<file path="config.mk">
export PLATFORM = ihp-sg13g2
export DESIGN_NAME = cpu_if_arbiter
export DESIGN_NICKNAME = d
export VERILOG_FILES = /design/src/rtl/cpu_if_arbiter.sv
export SDC_FILE = /design/constraint.sdc
export NUM_CORES = 1
export LEC_CHECK = 0
export BUFFER_PORTS_ARGS = -buffer_cell sg13g2_buf_2
export CAP_MARGIN = 15
export CORE_MARGIN = 20
export CORE_UTILIZATION = 40
export CTS_BUF_LIST = sg13g2_buf_8
export DETAILED_ROUTE_END_ITERATION = 7
export PLACE_DENSITY = 0.75
export SKIP_CTS_REPAIR_TIMING = 1
export SYNTH_ARGS = -nofsm -noshare
export SYNTH_HDL_FRONTEND = slang
export SYNTH_SLANG_ARGS = --single-unit
export TNS_END_PERCENT = 5
</file>
<file path="constraint.sdc">
create_clock -name clk -period 0.9 [get_ports clk]
set_input_delay 0.09 -clock clk [delete_from_list [all_inputs] [get_ports clk]]
set_output_delay 0.09 -clock clk [all_outputs]
set_load 0.02 [all_outputs]
</file>
<file path="src/rtl/cpu_if_arbiter.sv">
// cpu_if_arbiter: N-to-1 round-robin arbiter for the pulse-style CPU register
// interface. Each master owns one request slot. Pending slots are issued to the
// single slave one at a time. Each completion and its read data are returned to
// the master that issued the access.
//
// Optional feature: define CPU_IF_ARB_TIMEOUT_EN to abort an access the slave
// has not completed within TIMEOUT_CYCLES. The aborted access completes with
// error=1 and read data TIMEOUT_DATA. Without the macro there is no counter, and
// m_cpu_if_error is tied low.
//
// Ports:
//   clk, reset_n                 clock, asynchronous active-low reset
//   m_cpu_if_read/write          per-master request pulses (write wins when both)
//   m_cpu_if_write_data/address  flattened per-master request payload
//   m_cpu_if_read_data           per-master read data, held until next completion
//   m_cpu_if_access_complete     per-master completion pulse
//   m_cpu_if_error               qualifies completion: 1 = timed out
//   s_cpu_if_read/write          slave request pulses
//   s_cpu_if_write_data/address  held stable from issue until completion
//   s_cpu_if_read_data           slave read data, valid with access_complete
//   s_cpu_if_access_complete     slave completion pulse
module cpu_if_arbiter #(
   parameter int unsigned           NUM_MASTERS    = 2,
   parameter int unsigned           DATA_WIDTH     = 32,
   parameter int unsigned           ADDR_WIDTH     = 30,
   parameter int unsigned           TIMEOUT_CYCLES = 1024,
   parameter logic [DATA_WIDTH-1:0] TIMEOUT_DATA   = 'hDEAD_BEEF
) (
   input  logic                              clk,
   input  logic                              reset_n,
   input  logic [NUM_MASTERS-1:0]            m_cpu_if_read,
   input  logic [NUM_MASTERS-1:0]            m_cpu_if_write,
   input  logic [NUM_MASTERS*DATA_WIDTH-1:0] m_cpu_if_write_data,
   input  logic [NUM_MASTERS*ADDR_WIDTH-1:0] m_cpu_if_address,
   output logic [NUM_MASTERS*DATA_WIDTH-1:0] m_cpu_if_read_data,
   output logic [NUM_MASTERS-1:0]            m_cpu_if_access_complete,
   output logic [NUM_MASTERS-1:0]            m_cpu_if_error,
   output logic                              s_cpu_if_read,
   output logic                              s_cpu_if_write,
   output logic [DATA_WIDTH-1:0]             s_cpu_if_write_data,
   output logic [ADDR_WIDTH-1:0]             s_cpu_if_address,
   input  logic [DATA_WIDTH-1:0]             s_cpu_if_read_data,
   input  logic                              s_cpu_if_access_complete
);

   localparam int unsigned IDX_W = (NUM_MASTERS > 1) ? $clog2(NUM_MASTERS) : 1;

   localparam logic [0:0] ST_IDLE = 1'b0;
   localparam logic [0:0] ST_WAIT = 1'b1;

   logic [0:0]                             state_q, state_d;
   logic [IDX_W-1:0]                       ptr_q, ptr_d;
   logic [IDX_W-1:0]                       gnt_q, gnt_d;

   // Request slots
   logic [NUM_MASTERS-1:0]                 pend_q, pend_d;
   logic [NUM_MASTERS-1:0]                 is_wr_q, is_wr_d;
   logic [NUM_MASTERS-1:0][ADDR_WIDTH-1:0] slot_addr_q, slot_addr_d;
   logic [NUM_MASTERS-1:0][DATA_WIDTH-1:0] slot_wdata_q, slot_wdata_d;

   // Registered outputs
   logic                                   s_read_q, s_read_d;
   logic                                   s_write_q, s_write_d;
   logic [ADDR_WIDTH-1:0]                  s_addr_q, s_addr_d;
   logic [DATA_WIDTH-1:0]                  s_wdata_q, s_wdata_d;
   logic [NUM_MASTERS-1:0]                 m_cmp_q, m_cmp_d;
   logic [NUM_MASTERS-1:0][DATA_WIDTH-1:0] m_rdata_q, m_rdata_d;

   logic                                   done;
   logic                                   arb_valid;
   logic [IDX_W-1:0]                       arb_idx;
   logic [IDX_W-1:0]                       cand;

`ifdef CPU_IF_ARB_TIMEOUT_EN
   localparam int unsigned CNT_W = $clog2(TIMEOUT_CYCLES);

   logic [CNT_W-1:0]       cnt_q, cnt_d;
   logic [NUM_MASTERS-1:0] m_err_q, m_err_d;
   logic                   expire;

   // cnt_q counts WAIT cycles since the grant edge, so TIMEOUT_CYCLES-1 means
   // this edge is TIMEOUT_CYCLES after the grant.
   assign expire = (state_q == ST_WAIT) && (cnt_q == CNT_W'(TIMEOUT_CYCLES - 1));
`else
   logic unused_timeout_cfg;
   assign unused_timeout_cfg = (TIMEOUT_CYCLES == 0) ^ (TIMEOUT_DATA == '0);
`endif

   // Round-robin pick: first pending slot at or after the pointer, wrapping.
   always_comb begin
      arb_valid = 1'b0;
      arb_idx   = '0;
      cand      = '0;
      for (int unsigned k = 0; k < NUM_MASTERS; k++) begin
         cand = IDX_W'((32'(ptr_q) + k) % NUM_MASTERS);
         if (!arb_valid && pend_q[cand]) begin
            arb_valid = 1'b1;
            arb_idx   = cand;
         end
      end
   end

   always_comb begin
      state_d   = state_q;
      ptr_d     = ptr_q;
      gnt_d     = gnt_q;
      s_read_d  = 1'b0;
      s_write_d = 1'b0;
      s_addr_d  = s_addr_q;
      s_wdata_d = s_wdata_q;
      m_cmp_d   = '0;
      m_rdata_d = m_rdata_q;
      done      = 1'b0;
`ifdef CPU_IF_ARB_TIMEOUT_EN
      cnt_d     = cnt_q;
      m_err_d   = '0;
`endif

      unique case (state_q)
         ST_IDLE: begin
            // A slave completion seen here is spurious and is ignored.
            if (arb_valid) begin
               gnt_d     = arb_idx;
               s_read_d  = !is_wr_q[arb_idx];
               s_write_d = is_wr_q[arb_idx];
               s_addr_d  = slot_addr_q[arb_idx];
               s_wdata_d = slot_wdata_q[arb_idx];
               ptr_d     = IDX_W'((32'(arb_idx) + 1) % NUM_MASTERS);
               state_d   = ST_WAIT;
`ifdef CPU_IF_ARB_TIMEOUT_EN
               cnt_d     = '0;
`endif
            end
         end
         ST_WAIT: begin
`ifdef CPU_IF_ARB_TIMEOUT_EN
            cnt_d = cnt_q + CNT_W'(1);
`endif
            // A real completion takes priority over an expiry on the same edge.
            if (s_cpu_if_access_complete) begin
               done             = 1'b1;
               m_cmp_d[gnt_q]   = 1'b1;
               m_rdata_d[gnt_q] = s_cpu_if_read_data;
               state_d          = ST_IDLE;
            end
`ifdef CPU_IF_ARB_TIMEOUT_EN
            else if (expire) begin
               done             = 1'b1;
               m_cmp_d[gnt_q]   = 1'b1;
               m_err_d[gnt_q]   = 1'b1;
               m_rdata_d[gnt_q] = TIMEOUT_DATA;
               state_d          = ST_IDLE;
            end
`endif
         end
         default: state_d = ST_IDLE;
      endcase
   end

   // Slot capture. A pulse to a slot that is still pending is dropped, even
   // when the slot is being completed on the same edge.
   always_comb begin
      pend_d       = pend_q;
      is_wr_d      = is_wr_q;
      slot_addr_d  = slot_addr_q;
      slot_wdata_d = slot_wdata_q;
      for (int unsigned i = 0; i < NUM_MASTERS; i++) begin
         if (!pend_q[i] && (m_cpu_if_read[i] || m_cpu_if_write[i])) begin
            pend_d[i]       = 1'b1;
            is_wr_d[i]      = m_cpu_if_write[i];
            slot_addr_d[i]  = m_cpu_if_address[i*ADDR_WIDTH +: ADDR_WIDTH];
            slot_wdata_d[i] = m_cpu_if_write_data[i*DATA_WIDTH +: DATA_WIDTH];
         end
      end
      if (done) begin
         pend_d[gnt_q] = 1'b0;
      end
   end

   always_ff @(posedge clk or negedge reset_n) begin
      if (!reset_n) begin
         state_q      <= ST_IDLE;
         ptr_q        <= '0;
         gnt_q        <= '0;
         pend_q       <= '0;
         is_wr_q      <= '0;
         slot_addr_q  <= '0;
         slot_wdata_q <= '0;
         s_read_q     <= 1'b0;
         s_write_q    <= 1'b0;
         s_addr_q     <= '0;
         s_wdata_q    <= '0;
         m_cmp_q      <= '0;
         m_rdata_q    <= '0;
      end else begin
         state_q      <= state_d;
         ptr_q        <= ptr_d;
         gnt_q        <= gnt_d;
         pend_q       <= pend_d;
         is_wr_q      <= is_wr_d;
         slot_addr_q  <= slot_addr_d;
         slot_wdata_q <= slot_wdata_d;
         s_read_q     <= s_read_d;
         s_write_q    <= s_write_d;
         s_addr_q     <= s_addr_d;
         s_wdata_q    <= s_wdata_d;
         m_cmp_q      <= m_cmp_d;
         m_rdata_q    <= m_rdata_d;
      end
   end

`ifdef CPU_IF_ARB_TIMEOUT_EN
   always_ff @(posedge clk or negedge reset_n) begin
      if (!reset_n) begin
         cnt_q   <= '0;
         m_err_q <= '0;
      end else begin
         cnt_q   <= cnt_d;
         m_err_q <= m_err_d;
      end
   end

   assign m_cpu_if_error = m_err_q;
`else
   assign m_cpu_if_error = '0;
`endif

   assign s_cpu_if_read            = s_read_q;
   assign s_cpu_if_write           = s_write_q;
   assign s_cpu_if_address         = s_addr_q;
   assign s_cpu_if_write_data      = s_wdata_q;
   assign m_cpu_if_access_complete = m_cmp_q;
   assign m_cpu_if_read_data       = m_rdata_q;

endmodule

</file>
* Yosys cells after proc, flatten, opt, wreduce, memory -nomap -nowiden
Index checks and enable logic that the tools add are counted.
** Cells by class
- Bitwise operators :: 3
- $lt $le $gt $ge :: 5
- Reductions and logical operators :: 12
- Muxes and demuxes :: 33
- Add/sub/neg operators :: 2
** Operator list (number)
- two-way mux 32 bit :: 3
- bitwise mux 64 bit :: 1
- two-way mux 30 bit :: 2
- demux 32 bit (select 1 bit) :: 1
- two-way mux 1 bit :: 21
- < comparator 1 x 2 -> 1 bit, second input constant :: 4
- two-way mux 2 bit :: 3
- logical AND 1 bit :: 4
- zero test 1 bit :: 4
- AND reduction 2 bit :: 2
- adder 1 bit, second input constant :: 2
- AND 2 bit :: 1
- logical OR 1 bit :: 2
- NOT 2 bit :: 1
- case mux 1 bit (2 select lines) :: 1
- demux 1 bit (select 1 bit) :: 1
- >= comparator 1 bit, second input constant :: 1
- NOT 1 bit :: 1
** Word-level totals
- Word-level logic and storage cells :: 72
- Input bits :: 163
- Output and inout port bits :: 132
- Bits in registers :: 261

* Longest topological paths before layout
- Depth after elaboration :: 11
- Depth in mapped cells :: 6
- Depth with buffers taken out :: 3

* Worst setup path after synthesis
OpenSTA, ideal clock, no wires.
- Path kind :: register to register
- Start :: register pend_q[1]
- End :: register slot_addr_q[45] (netlist name)
- Required time :: 0.777 ns
- Path slack :: 0.071 ns
- Library setup time :: 0.123 ns
- Buffers on the path :: 3
- Cell stages (with the launch flop) :: 6
- Arrival time :: 0.707 ns
- Period minus slack after synthesis :: 0.829 ns
- Path through :: dfrbpq_1 -> buf_8 -> nor2_2 -> buf_16 -> buf_8 -> mux2_2
** Between the ends
- Longest elaborated chain between the ends :: 2
** Ends and longest elaborated chain
- start, declared :: RTL line 56 : logic [NUM_MASTERS-1:0] pend_q, pend_d;
- start signal, assigned :: RTL line 199 : pend_q <= pend_d;
- zero test 1 bit :: RTL line 168 : if (!pend_q[i] && (m_cpu_if_read[i] || m_cpu_if_write[i])) begin
- logical AND 1 bit :: RTL line 168
- end signal, assigned :: RTL line 201 : slot_addr_q <= slot_addr_d;
- end, declared :: RTL line 58 : logic [NUM_MASTERS-1:0][ADDR_WIDTH-1:0] slot_addr_q, slot_addr_d;
Every way passes these cells.
A chain may end at the register's enable or synchronous reset.

* Worst setup path after layout
- Start :: register pend_q[0]
- End :: register slot_addr_q[13] (netlist name)
The elaborated chain is that of the path after synthesis.

==> impl_metrics.yaml <==
worst_hold_path:
  holdPathStages: 2
  holdPathEnd: "slot_wdata_q[50]$_DFFE_PN0P_"
  hp-start: "m_cpu_if_write_data[50]"
  hold_class: "primary input to register"
setup_path:
  critPathCaptureType: "register"
  crit_chain: "buf_2, nor2_2, buf_8, buf_16, buf_8, mux2_1"
  critPathSlowestCell: "dfrbpq_2"
  r2r_start: "pend_q[0]$_DFF_PN0_"
  r2r_end: "slot_addr_q[13]$_DFFE_PN0P_"
  critPathMaxStageDelay_ps: 210
  rr_worst_depth: 6
  criticalPathCategory: "register to register"
  critPathRequiredTime_ps: 1060
  crit_top_cell: "buf_8"
  regToRegSetupSlack_ps: -40
  cp_max_fo: 8
  start_kind: "register"
  crit_arrival_ps: 1100
sta:
  rsz0062_at_grt: "true"
  report.final.slew_viol_count: 0
  whs_ps: 31.0
  tightestPinTransition_ps: 221
  hold_viol_final: 0
  fin_crit_sh_pct: 105
  max_freq_ghz: 1.06
  finalCriticalPeriod_ps: 944
  fin_skew_ps: 11.1
  setup_viol: 59
  drv_fanout: 0
  worst_slack_ps: -44.4
  maxSlewHeadroom_pct: 91.2
die:
  io_pins: 295
  die_h_um: 267
  dieArea_sq_um: 71300
  taps: 0
  initial_utilization_pct: 40.8
  die_w_um: 267
  core_sq_um: 50500
  rows: 59
run_status:
  violations: "setup timing"
  status: "finished, violations left"
layout:
  seq_area_sq_um: 12800
  nNetsFinal: 1571
  final_common_cell: "buf_2"
  final_cell_mix: "buf_2, dfrbpq_1, nand3_1, mux2_1, dlygate4sd3_1"
  area_growth_syn_to_layout_pct: 37.5
  fill_cells: 2386
  diodes: 0
  drive_gt1_share_pct: 35.2
  multi_input_area_sq_um: 5990
  final_area_sq_um: 28400
synthesis:
  syn_inst: 800
  yosys_warnings: 1
  synth_top_area_share_pct: 62.0
  synth-xor-area-share_pct: 0
  synthSimpleGateAreaFrac_pct: 9.18
  ys_ff_latch: 261
  synth_compound_area_share_pct: 3.04
  postSynthAreaPerCell_sq_um: 25.8
  synthMuxAreaShare_pct: 16.8
  synth_area_leader_cell: "dfrbpq_1"
  ys_seq_area_share_pct: 62.0
  synth_area_leaders: "dfrbpq_1, mux2_1, nand3_1, buf_16, o21ai_1"
  synth_comb_area_leader: "multiplexers"
  synth_cell_types: 20
  syn_area_sq_um: 20600
power_and_ir_drop:
  seq_power_share_pct: 56.3
  vdd_drop_max_mv: 23.7
  p_switching_uw: 10900
  clkPwrFrac_pct: 15.2
  p_sw_share_pct: 24.0
  pwr_density_cell_nw_per_um2: 1610
  p_int_uw: 34600
  p_comb_share_pct: 28.5
  leakagePower_uw: 1.70
routing:
  num_vias: 8636
  drc: 0
  via_per_inst: 6.10
  avgRoutedWirePerCell_um: 35.0
  wirelength_um: 49500
  antenna_left: 0
  drt_iter0_drc: 499
  drtPass1Iterations: 5
clock_network:
  path_clk_slew_ps: 30
  cts-root-buf: "buf_8"
  insertion_delay_ps: 280
  numCtsBuffers: 42
  cts_buffer_depth: 3
  htree_levels: 3
  cts_tree: "built"
  cts.sinks: 261
place:
  place.port_buffers: 292
  hpwl_um: 36000
  place_congestion: 0.561
  dpl_cell_area_sq_um: 24200
  dp_slack_ps: -132
run:
  maxCapViolCount: 0
global_routing:
  grt_pass1_wl_um: 65100
  track_usage_pct: 7.98
  grt_overflow: 0
  antenna_found_initial: 0
  grt_max_degree: 9
  grt_pass1_vias: 8307
worst max path at each step:
| stage | start | end | slack [ps] | cells past startpoint |
|---|---|---|---|---|
| floorplan | pend_q[1]$_DFF_PN0_ | slot_addr_q[45]$_DFFE_PN0P_ | 70 | 5 |
| global placement | pend_q[0]$_DFF_PN0_ | s_cpu_if_write_data[21]$_DFFE_PN0P_ | -140 | 5 |
| detailed placement | pend_q[0]$_DFF_PN0_ | s_cpu_if_write_data[21]$_DFFE_PN0P_ | -130 | 5 |
| CTS | pend_q[0]$_DFF_PN0_ | s_cpu_if_write_data[21]$_DFFE_PN0P_ | -150 | 5 |
| global route | pend_q[1]$_DFF_PN0_ | s_cpu_if_write_data[12]$_DFFE_PN0P_ | -90 | 6 |
| finish | pend_q[0]$_DFF_PN0_ | slot_addr_q[13]$_DFFE_PN0P_ | -40 | 6 |
flip-flops by register name, indices dropped and copies added (netlist names):
name and flops:
gnt_q 1, is_wr_q 2, m_cpu_if_access_complete 2, m_cpu_if_read_data 64, pend_q 2, ptr_q 1
s_cpu_if_address 30, s_cpu_if_read 1, s_cpu_if_write 1, s_cpu_if_write_data 32, slot_addr_q 60, slot_wdata_q 64
state_q 1
metal layers:
layer / routed length (um) / vias up / global-route usage (%)
Metal3: 19500 / 239 / 12.0
Metal2: 27600 / 4070 / 20.6
Metal5: 0 / - / 0
Metal4: 2430 / 0 / 0.294
Metal1: - / 4327 / -
power by group through the flow:
stage	clock network [uW]	registers, uW	logic (uW)
2_1_floorplan	0	26500	6200
3_3_place_gp	0	25600	11600
3_5_place_dp	0	25700	11800
4_1_cts	7040	25600	11900
5_1_grt	7450	26100	13800
6_report	6940	25600	13000
worst max-delay path: cells and delay by family, from the launching register on:
family	cells	cell delay [ps]
simple gates	1	70
buf+inv	4	360
mux	1	160
flops	1	210
area by class of cell:
| cell class | count | share of cell area, % |
|---|---|---|
| inverter | 3 | 0.0576 |
| multi-input combinational | 466 | 21.1 |
| timing repair buffer | 632 | 29.5 |
| tie | 2 | 0.0512 |
| clock buffer | 49 | 4.08 |
| clock inverter | 3 | 0.0576 |
| sequential | 261 | 45.1 |
stage by stage:
stage | utilization (%) | std cells | power (uW) | TNS [ps]
after global placement | 47.8 | 1200 | 37200 | -10310
after detailed placement | 47.8 | 1200 | 37500 | -10970
final | 56.1 | 1416 | 45500 | -1070
after floorplan | - | 801 | 32700 | 0
after CTS | 50.2 | 1252 | 44500 | -13890
after global routing | 56.1 | 1416 | 47300 | -6190
cells in the mapped netlist (all sizes together):
| master | instances |
|---|---|
| a21oi | 5 |
| nor2b | 2 |
| nand3b | 2 |
| tielo | 1 |
| inv | 3 |
| nand3 | 189 |
| buf | 69 |
| nor2 | 6 |
| nand2b | 1 |
| nor3 | 1 |
| nand2 | 6 |
| o21ai | 64 |
| mux2 | 190 |
| dfrbpq | 261 |
logic make-up (layout without fill, tap and decap cells):
group	after synthesis	count (layout)
other	1	2
flip-flops	261	261
multiplexers	190	190
buffers and inverters	72	687
AND/OR/NAND/NOR	207	207
AO/OA/AOI/OAI	69	69
Power figures use the tool's default switching activity.
